$ cat src/rtl/lcd_fb_writer.sv
// PPU pixel-stream receiver: tracks screen position, packs 2-bit shades four per byte,
// and writes them to a 160x144 frame buffer through a small stall-absorbing FIFO.

package lcd_fb_writer_pkg;
  localparam int unsigned ADDR_W = 13;
  localparam int unsigned DATA_W = 8;

  typedef struct packed {
    logic [ADDR_W-1:0] addr;
    logic [DATA_W-1:0] data;
  } fb_wr_t;
endpackage

module lcd_fb_writer
  import lcd_fb_writer_pkg::*;
#(
  parameter int unsigned H_PIXELS   = 160,
  parameter int unsigned V_LINES    = 144,
  parameter int unsigned FIFO_DEPTH = 8
) (
  input  logic              clk,
  input  logic              rst,
  input  logic [1:0]        px_in,
  input  logic              px_valid,
  input  logic [1:0]        ppu_mode,
  output logic              fb_wr_en,
  output logic [ADDR_W-1:0] fb_addr,
  output logic [DATA_W-1:0] fb_data,
  input  logic              fb_wr_ready,
  output logic              frame_done,
  input  logic              clr_err,
  output logic              ovf_err,
  output logic              frm_err
);

  localparam int unsigned X_W            = $clog2(H_PIXELS);
  localparam int unsigned Y_W            = $clog2(V_LINES);
  localparam int unsigned BYTES_PER_LINE = H_PIXELS / 4;
  localparam int unsigned LAST_ADDR      = V_LINES * BYTES_PER_LINE - 1;
  localparam int unsigned PTR_W          = $clog2(FIFO_DEPTH);
  localparam int unsigned CNT_W          = $clog2(FIFO_DEPTH + 1);
  localparam logic [1:0]  MODE_VBLANK    = 2'd1;

  typedef enum logic [1:0] {
    ST_SYNC   = 2'd0,
    ST_VBL    = 2'd1,
    ST_ACTIVE = 2'd2
  } state_t;

  state_t             state, state_next;
  logic [X_W-1:0]     x, x_next;
  logic [Y_W-1:0]     y, y_next;
  logic [DATA_W-1:0]  pack, pack_next, pack_new;
  logic [ADDR_W-1:0]  pix_addr;
  logic               push_req;
  logic               frm_set;
  fb_wr_t             push_entry;

  fb_wr_t             mem [FIFO_DEPTH];
  logic [PTR_W-1:0]   wr_ptr, rd_ptr, rd_ptr_next;
  logic [CNT_W-1:0]   count, count_next;
  logic               full, pop, push_ok, ovf_set;
  fb_wr_t             head_next;

  assign pix_addr = ADDR_W'(y) * ADDR_W'(BYTES_PER_LINE) + ADDR_W'(x >> 2);

  // Screen-position state register
  always_ff @(posedge clk or posedge rst) begin
    if (rst) begin
      state <= ST_SYNC;
      x     <= '0;
      y     <= '0;
      pack  <= '0;
    end else begin
      state <= state_next;
      x     <= x_next;
      y     <= y_next;
      pack  <= pack_next;
    end
  end

  // Next-state, pixel packing and push request
  always_comb begin
    state_next = state;
    x_next     = x;
    y_next     = y;
    pack_next  = pack;
    push_req   = 1'b0;
    frm_set    = 1'b0;
    pack_new   = pack;
    pack_new[{x[1:0], 1'b0} +: 2] = px_in;
    push_entry.addr = pix_addr;
    push_entry.data = pack_new;

    case (state)
      ST_SYNC: begin
        if (ppu_mode == MODE_VBLANK) state_next = ST_VBL;
      end
      ST_VBL: begin
        if (ppu_mode != MODE_VBLANK) begin
          state_next = ST_ACTIVE;
          x_next     = '0;
          y_next     = '0;
          pack_next  = '0;
        end
      end
      ST_ACTIVE: begin
        // Early V_BLANK aborts the frame; the partial byte is dropped
        if (ppu_mode == MODE_VBLANK) begin
          frm_set    = 1'b1;
          pack_next  = '0;
          state_next = ST_VBL;
        end else if (px_valid) begin
          pack_next = pack_new;
          if (x[1:0] == 2'd3) begin
            push_req  = 1'b1;
            pack_next = '0;
          end
          if (x == X_W'(H_PIXELS - 1)) begin
            x_next = '0;
            if (y == Y_W'(V_LINES - 1)) begin
              y_next     = '0;
              state_next = ST_VBL;
            end else begin
              y_next = y + Y_W'(1);
            end
          end else begin
            x_next = x + X_W'(1);
          end
        end
      end
      default: state_next = ST_SYNC;
    endcase
  end

  // FIFO control; a full FIFO still accepts a push when the head pops the same cycle
  always_comb begin
    full        = (count == CNT_W'(FIFO_DEPTH));
    pop         = fb_wr_en && fb_wr_ready;
    push_ok     = push_req && (!full || pop);
    ovf_set     = push_req && !push_ok;
    count_next  = count + CNT_W'(push_ok) - CNT_W'(pop);
    rd_ptr_next = pop ? rd_ptr + PTR_W'(1) : rd_ptr;
    head_next   = (push_ok && (wr_ptr == rd_ptr_next)) ? push_entry : mem[rd_ptr_next];
  end

  always_ff @(posedge clk) begin
    if (push_ok) mem[wr_ptr] <= push_entry;
  end

  always_ff @(posedge clk or posedge rst) begin
    if (rst) begin
      wr_ptr <= '0;
      rd_ptr <= '0;
      count  <= '0;
    end else begin
      if (push_ok) wr_ptr <= wr_ptr + PTR_W'(1);
      rd_ptr <= rd_ptr_next;
      count  <= count_next;
    end
  end

  // Registered write port mirrors the next FIFO head; holds while stalled
  always_ff @(posedge clk or posedge rst) begin
    if (rst) begin
      fb_wr_en   <= 1'b0;
      fb_addr    <= '0;
      fb_data    <= '0;
      frame_done <= 1'b0;
      ovf_err    <= 1'b0;
      frm_err    <= 1'b0;
    end else begin
      fb_wr_en <= (count_next != '0);
      if (count_next != '0) begin
        fb_addr <= head_next.addr;
        fb_data <= head_next.data;
      end
      frame_done <= pop && (fb_addr == ADDR_W'(LAST_ADDR));
      ovf_err    <= ovf_set | (ovf_err & ~clr_err);
      frm_err    <= frm_set | (frm_err & ~clr_err);
    end
  end

endmodule

$ cat config.mk
export PLATFORM = ihp-sg13g2
export DESIGN_NAME = lcd_fb_writer
export DESIGN_NICKNAME = d
export VERILOG_FILES = /design/src/rtl/lcd_fb_writer.sv
export SDC_FILE = /design/constraint.sdc
export NUM_CORES = 1
export LEC_CHECK = 0
export BUFFER_PORTS_ARGS = -buffer_cell sg13g2_buf_2
export CAP_MARGIN = 0
export CORE_MARGIN = 30
export CORE_UTILIZATION = 25
export CTS_CLUSTER_SIZE = 8
export DETAILED_ROUTE_END_ITERATION = 6
export GPL_TIMING_DRIVEN = 0
export PLACE_DENSITY = 0.5
export SYNTH_ARGS = -nofsm -noshare
export SYNTH_HDL_FRONTEND = slang
export SYNTH_SLANG_ARGS = --single-unit
$ cat constraint.sdc
create_clock -name clk -period 1.8 [get_ports clk]
set_input_delay 0.18 -clock clk [delete_from_list [all_inputs] [get_ports clk]]
set_output_delay 0.18 -clock clk [all_outputs]
set_load 0.01 [all_outputs]
Word level (Yosys, flattened, before mapping)
Memories as Yosys holds them, arrays and structs flattened. A register that Yosys moved wholly into a read port is not among the register bits.
Index checks and enable logic that the tools add are counted.
{"block": "word_totals", "register_bits": 40, "latch_bits": 0, "ram_bits": 168, "romBits": 0, "inputBits": 9, "word_cells": 90, "n_memories": 1}
{"memory": "mem", "depth": 8, "width": 21, "read_ports": 1, "rd_clocked_by_memory_dff": 1, "wr": 1, "line_no": "59", "rtl": "fb_wr_t mem [FIFO_DEPTH];"}
{"block": "op_classes", "addsub": 8, "n_mul": 1, "div_mod_pow": 0, "magnitude_cmp": 0, "eq_ne": 17, "shift": 2, "mux": 31, "n_bitwise": 5, "reduce_logical": 14}
{"operator": "$mux 8", "count": 11}
{"operator": "$pmux 8 s2", "count": 3}
{"operator": "$add 8x1->8 const B", "count": 2}
{"operator": "$eq 8x8->1 const B", "count": 2}
{"operator": "$add 13x6->13", "count": 1}
{"operator": "$eq 13x13->1 const B", "count": 1}
{"operator": "$mux 2", "count": 6}
{"operator": "$mul 8x3->10 const B", "count": 1}
{"operator": "$ne 2x2->1 const B", "count": 5}
{"operator": "$reduce_and 5->1", "count": 2}
{"operator": "$ne 3x3->1 const B", "count": 3}
{"operator": "$bwmux 8", "count": 1}
{"operator": "$mux 1", "count": 8}
{"operator": "$shift 2x5->8 const A", "count": 1}
{"operator": "$shiftx 2x5->8", "count": 1}
{"operator": "$add 3x1->3 const B", "count": 2}
{"operator": "$pmux 2 s3", "count": 1}
{"operator": "$neg 3->5", "count": 1}
{"operator": "$add 4x1->4", "count": 1}
{"operator": "$eq 2x1->1 const B", "count": 2}
{"operator": "$eq 2x2->1 const B", "count": 2}
{"operator": "$eq 4x4->1 const B", "count": 1}
{"operator": "$logic_and 1x1->1", "count": 4}
{"operator": "$reduce_and 4->1", "count": 1}
{"operator": "12 further kinds", "count": 15}

Logic depth before layout (Yosys ltp)
Gate-level depths: netlist (run 1).
{"block": "depth", "ltp_word": 9, "depth_mapped": 13, "depth_no_buf": 7}

Worst setup path after synthesis (run 1)
OpenSTA, ideal clock, no wires.
{"block": "synth_path", "path_kind": "reg2reg", "startpoint": "register x[1]", "endpoint": "register fb_addr[3] (read register of mem)", "arrival_time_ns": 1.451, "required_ns": 1.683, "setup_slack_ns": 0.232, "path_stages_with_launch": 13, "period_less_slack_ns": 1.568, "cell_sequence": "dfrbpq_1 buf_16 and2_2 buf_8 nand4_1 buf_4 nand2b_1 buf_4 nor4_2 nand2_2 buf_8 o21ai_1 a21o_1"}
{"block": "synth_between", "elab_chain_len": 9}
{"item": "from (decl)", "line_no": "51", "rtl": "logic [X_W-1:0] x, x_next;"}
{"item": "from (signal assigned)", "line_no": "76", "rtl": "x <= x_next;"}
{"item": "$eq 2x2->1", "line_no": "115", "rtl": "if (x[1:0] == 2'd3) begin"}
{"item": "$mux 1", "line_no": "115"}
{"item": "$mux 1", "line_no": "113", "rtl": "end else if (px_valid) begin"}
{"item": "$mux 1", "line_no": "109", "rtl": "if (ppu_mode == MODE_VBLANK) begin"}
{"item": "$mux 1", "line_no": "95", "rtl": "case (state)"}
{"item": "$logic_and 1x1->1", "line_no": "140", "rtl": "push_ok = push_req && (!full || pop);"}
{"item": "$add 4x1->4", "line_no": "142", "rtl": "count_next = count + CNT_W'(push_ok) - CNT_W'(pop);"}
{"item": "$sub 4x1->4", "line_no": "142"}
{"item": "$reduce_bool 4->1", "line_no": "174", "rtl": "if (count_next != '0) begin"}
{"item": "to (decl)", "line_no": "27", "rtl": "output logic [ADDR_W-1:0] fb_addr,"}
Every way passes these cells.
A chain may end at the register's enable or synchronous reset.

Final worst setup path (run 1)
{"block": "layout_path", "startpoint": "register state[1]", "endpoint": "register fb_addr[5] (read register of mem)"}
{"block": "layout_between", "elab_chain_len": 6}
{"item": "from (decl)", "line_no": "50", "rtl": "state_t state, state_next;"}
{"item": "from (signal assigned)", "line_no": "75", "rtl": "state <= state_next;"}
{"item": "$eq 2x2->1", "line_no": "95"}
{"item": "$mux 1", "line_no": "95"}
{"item": "$logic_and 1x1->1", "line_no": "140"}
{"item": "$add 4x1->4", "line_no": "142"}
{"item": "$sub 4x1->4", "line_no": "142"}
{"item": "$reduce_bool 4->1", "line_no": "174"}
Every way passes these cells.

==> results_dict.tcl, run 1 <==
set metrics [dict create \
    synth_warnings 1 \
    cp-end-kind "flop" \
    gr-usage-all-layers_pct 5.73 \
    cp_cell_sequence "buf_8 -> nor2b_2 -> nand4_1 -> buf_4 -> buf_1 -> and2_2 -> a221oi_1 -> buf_2 -> nand2_2 -> buf_8 -> buf_16 -> buf_16 -> o21ai_1 -> a21o_1" \
    via_count 9638 \
    slowest_delay_ps 210 \
    syn_area_mm2 0.0209 \
    layout_commonest_cell "dfrbpq_1" \
    nets 1532 \
    core_mm2 0.0830 \
    avgViaCountPerCell 6.32 \
    htreeDepth 3 \
    ys_seq_area_share_pct 53.6 \
    reg2reg_slack_ps -60 \
    critical_path_arrival_ps 2010 \
    layout-drive-gt1-share_pct 22.7 \
    worst_ep_required_time_ps 1950 \
    timing.rr.end "fb_addr[5]" \
    critPathBufInv 7 \
    hp-start "ppu_mode[1]" \
    postPlaceCellArea_mm2 0.0231 \
    grt_pass1_vias 9825 \
    finalWorstSetupSlack_ps -59.6 \
    ys_seq_elements 229 \
    ios 34 \
    fin_crit_ps 1860 \
    fp-row-count 76 \
    fp.dieH_um 349 \
    post_drt_wl_per_cell_um 36.0 \
    initial_core_util_pct 25.2 \
    cp_top_family "buffers and inverters" \
    numCtsBuffers 38 \
    finalCritPeriodShare_pct 103 \
    cts_buffer_depth 3 \
    cts-root-buf "buf_16" \
    switching_share_pct 21.4 \
    switching_power_mw 3.50 \
    die-area_mm2 0.122 \
    maxCapViolCount 0 \
    cts.sinks 229 \
    dieWidth_um 349 \
    comb_power_share_pct 24.2 \
    wl_metal3_um 22800 \
    synthCells 1094 \
    portBuffers 32 \
    tapCellCount 0 \
    drt_first_pass_iters 5 \
    nFillCells 5092 \
    peakVddDrop_uv 11300 \
    reg2reg_from "state[1]" \
    violations "negative setup slack" \
    wirelength_um 54800 \
    worst_pin_slew_ps 283 \
    cts_hold_buffers 0 \
    diodes 0 \
    place.gp.congestion 0.491 \
    synth_ff_type "dfrbpq_1" \
    path_class "reg -> reg" \
    drtIter0Drc 525 \
    power_frac_clock_pct 30.7 \
    synth_compound_area_share_pct 11.9 \
    power.internal_mw 12.9 \
    power.leakage_nw 3610 \
    grt_max_degree 9 \
    gr-total-overflow 0 \
    grt_pass1_wl_um 78600 \
    powerDensity_mw_per_mm2 561 \
    path_clk_slew_ps 30 \
    critPathLaunchType "flop" \
    hold_viol 0 \
    clock.fmax_ghz 0.538 \
    slew_viol_final 0 \
    route.metal4.wl_um 3500 \
    insertion_delay_ps 260 \
    cts_tree "built" \
    ant_nets 0 \
    clock_skew_ps 7.13 \
    hp-class "in -> reg" \
    drcViolationCount 0 \
    path_max_fanout 8 \
    r2r_cells 14 \
    dp_hpwl_um 39300 \
    cp_slowest_cell "nand4_1" \
    hold_depth 3 \
    synth.avg_cell_area_um2 19.1 \
    synthMuxAreaShare_pct 11.5 \
    wl_metal2_um 28500 \
    synthSimpleGateAreaFrac_pct 14.0 \
    slew_headroom_pct 88.7 \
    antenna_found_initial 1 \
    final_cell_mix "dfrbpq_1 (224), o21ai_1 (175), tiehi (168)" \
    timing.hold.ws_ps 194 \
    worstHoldEndpoint "state[1]" \
    status "complete, but fails checks" \
    synthToLayoutAreaGrowth_pct 39.6 \
    ys_types 37 \
    rsz0062_at_grt "true" \
    drv_fanout 0 \
    finalInstanceArea_mm2 0.0292 \
    setup_viol 55 \
    synth_comb_area_leader "simple AND/OR/NAND/NOR gates" \
    synthXorXnorAreaFrac_pct 2.98 \
    pwr-share-seq_pct 45.1 \
]
## Yosys cell counts, types with 2 or more instances
cell | number | area [um2]
dfrbpq_1 | 229 | 11200
nand2_1 | 181 | 1310
o21ai_1 | 175 | 1590
buf_1 | 46 | 334
mux2_1 | 45 | 816
mux4_1 | 42 | 1600
buf_2 | 37 | 336
a21oi_1 | 34 | 308
xnor2_1 | 31 | 450
nor2_1 | 28 | 203
a21o_1 | 26 | 330
nand3_1 | 26 | 236
inv_1 | 24 | 131
nand2b_1 | 21 | 191
and2_1 | 18 | 163
nor2b_1 | 16 | 145
nor3_1 | 16 | 145
a221oi_1 | 12 | 174
xor2_1 | 12 | 174
buf_4 | 11 | 160
buf_8 | 11 | 259
nand4_1 | 11 | 120
a22oi_1 | 8 | 86.8
nor4_1 | 6 | 65.3
nand3b_1 | 4 | 50.8
and3_1 | 3 | 38.1
and4_1 | 3 | 43.5
nor4_2 | 3 | 65.3
or2_1 | 3 | 27.2
or3_1 | 3 | 38.1
nor2_2 | 2 | 21.8
nor2b_2 | 2 | 25.4
## through the flow
stage / utilization [%] / setup TNS, ps / cells / power [mW] / setup slack (ps)
floorplan: - / 0 / 1261 / 10.2 / 232
global placement: 27.0 / -54400 / 1293 / 10.9 / -398
detailed placement: 27.9 / -100760 / 1388 / 11.2 / -873
CTS: 34.3 / -10240 / 1516 / 16.3 / -110
global route: 35.2 / -19510 / 1525 / 16.8 / -247
finish: 35.2 / -1000 / 1525 / 16.4 / -59.6
## power by group through the flow
stage               Clock, mW  Combinational [mW]  Sequential [mW]
global route             5.24                4.16             7.43
floorplan                   0                2.75             7.42
CTS                      5.05                3.85             7.40
detailed placement          0                3.71             7.45
finish                   5.03                3.97             7.40
global placement            0                3.48             7.45
## registers in the layout, summed over array words and instances (netlist names), 2 cells and up
name	flops
x	8
y	8
pack	8
mem	168
rd_ptr	3
fb_data	8
fb_addr	13
state	2
wr_ptr	3
count	4
## area by class of cell
cell class / instances / area [um2] / area share (%)
Tie cell: 168 / 1220 / 4.17
Multi-Input combinational cell: 734 / 8700 / 29.8
Clock buffer: 42 / 1880 / 6.44
Sequential cell: 229 / 11200 / 38.4
Timing Repair Buffer: 239 / 4490 / 15.4
Buffer: 89 / 1580 / 5.40
Inverter: 24 / 145 / 0.496
## logic make-up after synthesis
logic type             after synthesis
AND/OR/NAND/NOR                    349
AO/OA/AOI/OAI                      255
multiplexers                        87
buffers and inverters              130
flip-flops                         229
other                                1
XOR/XNOR                            43
## worst max-delay path by stage
stage,start,end,slack (ps),cells past startpoint
floorplan,x[1],fb_addr[3],230,12
global placement,fb_wr_ready,fb_addr[9],-400,8
detailed placement,fb_wr_ready,fb_addr[9],-870,11
CTS,x[0],mem[5][16],-110,15
global route,state[1],fb_addr[5],-250,14
finish,state[1],fb_addr[5],-60,14
## worst register-to-register path: cells and delay by family (launching register included)
kind / cells / stage delay [ps]
DFF: 1 / 190
buffers and inverters: 7 / 710
AOI/OAI and AO/OA: 3 / 380
and+or+nand+nor: 4 / 500
## metal layers
| metal | GRT usage, % | vias up | share of wire [%] |
|---|---|---|---|
| Metal1 | - | 4740 | - |
| Metal5 | 0 | - | 0.077 |
| Metal4 | 0.641 | 10 | 6.4 |
| Metal3 | 8.65 | 301 | 42 |
| Metal2 | 14.2 | 4587 | 52 |
## what timing repair did
item,in CTS,in global routing
gates resized for setup,340,115
setup buffers,96,38
endpoints found under the setup margin,193,201
pin swaps,50,40
cloned,0,0
Power figures use the tool's default switching activity.
==> inputs of run 2 (changes only) <==
==> constraint.sdc (replaced) <==
create_clock -name clk -period 2.2 [get_ports clk]
set_input_delay 0.22 -clock clk [delete_from_list [all_inputs] [get_ports clk]]
set_output_delay 0.22 -clock clk [all_outputs]
set_load 0.01 [all_outputs]
==> run 2 against run 1 <==
  * The run now ends clean
  * Largest power group unchanged
  * Clock-buffer cell count is the same
  * Critical path type unchanged
  * Register-to-register slack better by 180 ps
  * Global-route usage down 0.30 points
  * Die area unchanged
  * Combinational power fell by 22%
==> results_dict.tcl, run 2 (synthesis gave the netlist of run 1 again) <==
set metrics [dict create \
    slowest_delay_ps 250 \
    crit_top_cell "buf_8" \
    nFillCells 5452 \
    grt_pass1_vias 9390 \
    die-area_mm2 0.122 \
    path_clk_slew_ps 20 \
    largest_register "mem" \
    cts.sinks 229 \
    drcViolationCount 0 \
    final_cell_mix "dfrbpq_1 (229), nand2_1 (176), o21ai_1 (175)" \
    finalCritPeriodShare_pct 94.4 \
    gr-usage-all-layers_pct 5.43 \
    postPlaceCellArea_mm2 0.0231 \
    wl_metal3_um 22200 \
    layout_commonest_cell "dfrbpq_1" \
    dieWidth_um 349 \
    diodes 0 \
    place.gp.congestion 0.491 \
    critPathLaunchType "flop" \
    hold_viol 0 \
    critical_path_arrival_ps 2200 \
    fin_crit_ps 2080 \
    antenna_found_initial 0 \
    cts_tree "built" \
    status "finished, final reports clean" \
    portBuffers 32 \
    clock_skew_ps 6.91 \
    ios 34 \
    fp-row-count 76 \
    critPathBufInv 9 \
    worst_ep_required_time_ps 2320 \
    wl_metal2_um 26700 \
    layout-drive-gt1-share_pct 13.7 \
    cts_hold_buffers 0 \
    path_class "reg -> reg" \
    setup_viol 0 \
    rsz0062_at_grt "true" \
    largest_reg_flops 168 \
    path_max_fanout 8 \
    slew_headroom_pct 81.7 \
    grt_max_degree 9 \
    clock.fmax_ghz 0.481 \
    cp_top_family "buffers and inverters" \
    via_count 9186 \
    cp_cell_sequence "buf_8 -> buf_4 -> nor2b_2 -> nand4_1 -> buf_4 -> nand2b_2 -> buf_8 -> nor2_2 -> buf_1 -> nand2_2 -> buf_4 -> buf_8 -> buf_2 -> buf_8 -> o21ai_1" \
    core_mm2 0.0830 \
    finalInstanceArea_mm2 0.0256 \
    tapCellCount 0 \
    drt_first_pass_iters 5 \
    powerDensity_mw_per_mm2 516 \
    cts-root-buf "buf_16" \
    ant_nets 0 \
    synthToLayoutAreaGrowth_pct 22.4 \
    insertion_delay_ps 260 \
    fp.dieH_um 349 \
    tns_ps 0 \
    wirelength_um 51300 \
    numCtsBuffers 38 \
    cts_buffer_depth 3 \
    gr-total-overflow 0 \
    route.metal4.wl_um 2380 \
    dp_hpwl_um 39300 \
    initial_core_util_pct 25.2 \
    worst_pin_slew_ps 459 \
    cp-end-kind "flop" \
    avgViaCountPerCell 6.34 \
    peakVddDrop_uv 8240 \
    power.leakage_nw 3730 \
    drv_fanout 0 \
    post_drt_wl_per_cell_um 35.4 \
    nets 1457 \
    top_regs "mem (168), fb_addr (13)" \
    timing.hold.ws_ps 225 \
    htreeDepth 3 \
    hp-class "in -> reg" \
    slew_viol_final 0 \
    cp_slowest_cell "nand4_1" \
    grt_pass1_wl_um 74300 \
    maxCapViolCount 0 \
    drtIter0Drc 514 \
]
run 2: final timing paths:
| check | cells after the start | to | slack (ps) | start |
|---|---|---|---|---|
| worst max-delay path | 15 | mem[0][15] | 120 | state[1] |
| worst min-delay path | 3 | state[1] | 230 | ppu_mode[1] |
| worst max register to register | 15 | mem[0][15] | 120 | state[1] |
| worst min register to register | 1 | pack[6] | 280 | pack[6] |
| max in group asynchronous | 6 | fb_wr_en | 960 | rst |
| min in group asynchronous | 3 | y[6] | 360 | rst |
run 2: stage by stage:
step	utilization (%)	instances	setup slack, ps	total power [mW]
floorplan	-	1261	632	8.32
global placement	27.0	1293	-38.1	8.94
detailed placement	27.9	1388	-513	9.13
CTS	30.4	1438	0.113	13.2
global route	30.9	1450	-23.9	13.6
finish	30.9	1450	123	13.2
run 2: timing repair:
item,4_1_cts,5_1_grt
pin swaps,4,9
setup buffers,8,12
resized for setup,37,61
endpoints found under the setup margin,136,128
endpoints found under the hold margin,0,0
run 2: cell type report:
type / count / area (um2) / area share [%]
inverter: 24 / 134 / 0.524
buffer: 106 / 1220 / 4.78
sequential: 229 / 11200 / 43.8
clock buffer: 42 / 1880 / 7.35
timing repair buffer: 147 / 1480 / 5.77
tie: 168 / 1220 / 4.76
multi-input combinational: 734 / 8480 / 33.1
run 2: metal layers:
| metal | up-vias | part of all wire, % | track usage (%) |
|---|---|---|---|
| Metal1 | 4584 | - | - |
| Metal2 | 4367 | 52 | 13.3 |
| Metal3 | 228 | 43 | 8.52 |
| Metal4 | 7 | 4.6 | 0.392 |
| Metal5 | - | 0.056 | 0 |
run 2: power breakdown:
group / total, mW / internal [mW] / switching [mW]
combinational: 3.09 / 1.75 / 1.34
clock: 4.10 / 2.74 / 1.35
sequential: 6.05 / 5.95 / 0.102
total: 13.2 / 10.4 / 2.79
run 2: tightest hold or removal path, stage by stage:
cell,delay (ps)
buf_2,60
nor2b_1,80
a21oi_1,60
==> inputs of run 3 (changes only) <==
--- a/config.mk
+++ b/config.mk
@@ -12,7 +12,7 @@
 export CTS_CLUSTER_SIZE = 8
 export DETAILED_ROUTE_END_ITERATION = 6
 export GPL_TIMING_DRIVEN = 0
-export PLACE_DENSITY = 0.5
+export PLACE_DENSITY_LB_ADDON = 0.15
 export SYNTH_ARGS = -nofsm -noshare
 export SYNTH_HDL_FRONTEND = slang
 export SYNTH_SLANG_ARGS = --single-unit
==> run 3 against run 2 <==
  * Combinational power down 2%
  * Power down 0.14%
  * First-iteration DRC count down 19%
  * Cell count up 0.48%
  * Largest cell class unchanged
  * Die area unchanged
  * Global-route usage up 0.32 points
  * Critical path type unchanged
  * Via count down 2.2%
  * Register-to-register slack better by 60 ps
==> results_dict.tcl, run 3 (synthesis gave the netlist of run 1 again) <==
set metrics [dict create \
    top_regs "mem (168), fb_addr (13)" \
    dp_hpwl_um 41900 \
    finalCritPeriodShare_pct 91.5 \
    finalNonFillerCells 1457 \
    clock.fmax_ghz 0.497 \
    worst_pin_slew_ps 433 \
    cp_cell_sequence "nand4_1 -> xor2_1 -> buf_2 -> buf_2 -> inv_2 -> buf_4 -> buf_1 -> buf_2 -> mux2_1 -> a21o_1" \
    largest_reg_flops 168 \
    critPathBufInv 6 \
    drv_fanout 0 \
    nFillCells 5430 \
    slew_viol_final 0 \
    grt_pass1_vias 9347 \
    avgViaCountPerCell 6.17 \
    fp-row-count 76 \
    layout-drive-gt1-share_pct 13.9 \
    initial_core_util_pct 25.2 \
    drcViolationCount 0 \
    path_class "reg -> reg" \
    diodes 0 \
    hp-class "in -> reg" \
    status "finished, final reports clean" \
    grt_pass1_wl_um 77300 \
    setup_viol 0 \
    multi_input_area_mm2 0.00848 \
    cts_hold_buffers 0 \
    insertion_delay_ps 260 \
    clock_skew_ps 7.16 \
    ant_nets 0 \
    gr-total-overflow 0 \
    via_count 8985 \
    core_mm2 0.0830 \
    post_drt_wl_per_cell_um 37.2 \
    metal2_usage_pct 14.0 \
    hold_viol 0 \
    fp.dieH_um 349 \
    crit_top_cell "buf_2" \
    slowest_delay_ps 270 \
    maxCapViolCount 0 \
    cts.sinks 229 \
    dieWidth_um 349 \
    tapCellCount 0 \
    critPathLaunchType "flop" \
    cp-end-kind "flop" \
    largest_register "mem" \
    drt_first_pass_iters 6 \
    antenna_found_initial 0 \
    gr-usage-all-layers_pct 5.75 \
    cp_slowest_cell "mux2_1" \
    portBuffers 32 \
    peakVddDrop_uv 6030 \
    layout_commonest_cell "dfrbpq_1" \
    grt_max_degree 9 \
    cts_tree "built" \
    cp_top_family "buffers and inverters" \
    top_usage_layer "Metal2" \
    regArea_mm2 0.0112 \
    wirelength_um 54200 \
    critical_path_arrival_ps 2160 \
    worst_ep_required_time_ps 2340 \
    tns_ps 0 \
    powerDensity_mw_per_mm2 513 \
    dp_cells 1389 \
    slew_headroom_pct 82.7 \
    path_max_fanout 8 \
    htreeDepth 3 \
    metal4_usage_pct 0 \
    final_cell_mix "dfrbpq_1 (226), nand2_1 (176), o21ai_1 (175)" \
    synthToLayoutAreaGrowth_pct 22.9 \
    grt_use_metal3_pct 9.38 \
    place.gp.congestion 0.486 \
    fin_crit_ps 2010 \
    numCtsBuffers 38 \
    power.leakage_nw 3720 \
    cts-root-buf "buf_16" \
    ios 34 \
    power_mw 13.2 \
    drtIter0Drc 417 \
    path_clk_slew_ps 30 \
    nets 1464 \
    cts_buffer_depth 3 \
    die-area_mm2 0.122 \
]
## run 3: final timing paths
check,start,to,slack [ps],cells past startpoint
setup / recovery,fb_wr_en,fb_data[1],190,10
hold / removal,ppu_mode[1],state[1],230,3
setup reg to reg,fb_wr_en,fb_data[1],190,10
hold reg to reg,pack[7],pack[7],280,1
max in group asynchronous,rst,wr_ptr[2],1150,5
min in group asynchronous,rst,y[2],370,3
## run 3: per-stage QoR
step / setup WS [ps] / instance area (um2) / hold WS [ps] / util (%)
floorplan: 632 / 22200 / 258 / -
global placement: -96.2 / 22400 / 271 / 27.0
detailed placement: -588 / 23100 / 273 / 27.9
CTS: -4.46 / 25400 / 195 / 30.6
global route: -8.79 / 25700 / 206 / 31.0
finish: 187 / 25700 / 234 / 31.0
## run 3: routing by layer
layer | share of wire [%] | wire length (um)
Metal2 | 53 | 28800
Metal3 | 45 | 24400
Metal5 | 0 | 0
Metal4 | 1.9 | 1020
## run 3: worst min-delay path: stages
cell,delay (ps)
buf_2,50
nor2b_1,90
a21oi_1,60
## run 3: power by group
part | switching (mW) | total [mW] | internal (mW)
Combinational | 1.31 | 3.04 | 1.73
Clock | 1.38 | 4.13 | 2.75
Sequential | 0.104 | 6.05 | 5.95
## run 3: final cells by class
class / instances / share of cell area (%)
Buffer: 105 / 4.73
Clock buffer: 42 / 7.31
Inverter: 24 / 0.521
Multi-Input combinational cell: 734 / 32.9
Sequential cell: 229 / 43.6
Tie cell: 168 / 4.74
Timing Repair Buffer: 155 / 6.17
## run 3: repair_timing
| action | in CTS | in global routing |
|---|---|---|
| resized for setup | 77 | 29 |
| pin swaps | 5 | 7 |
| endpoints found under the setup margin | 182 | 136 |
| setup buffers | 12 | 15 |
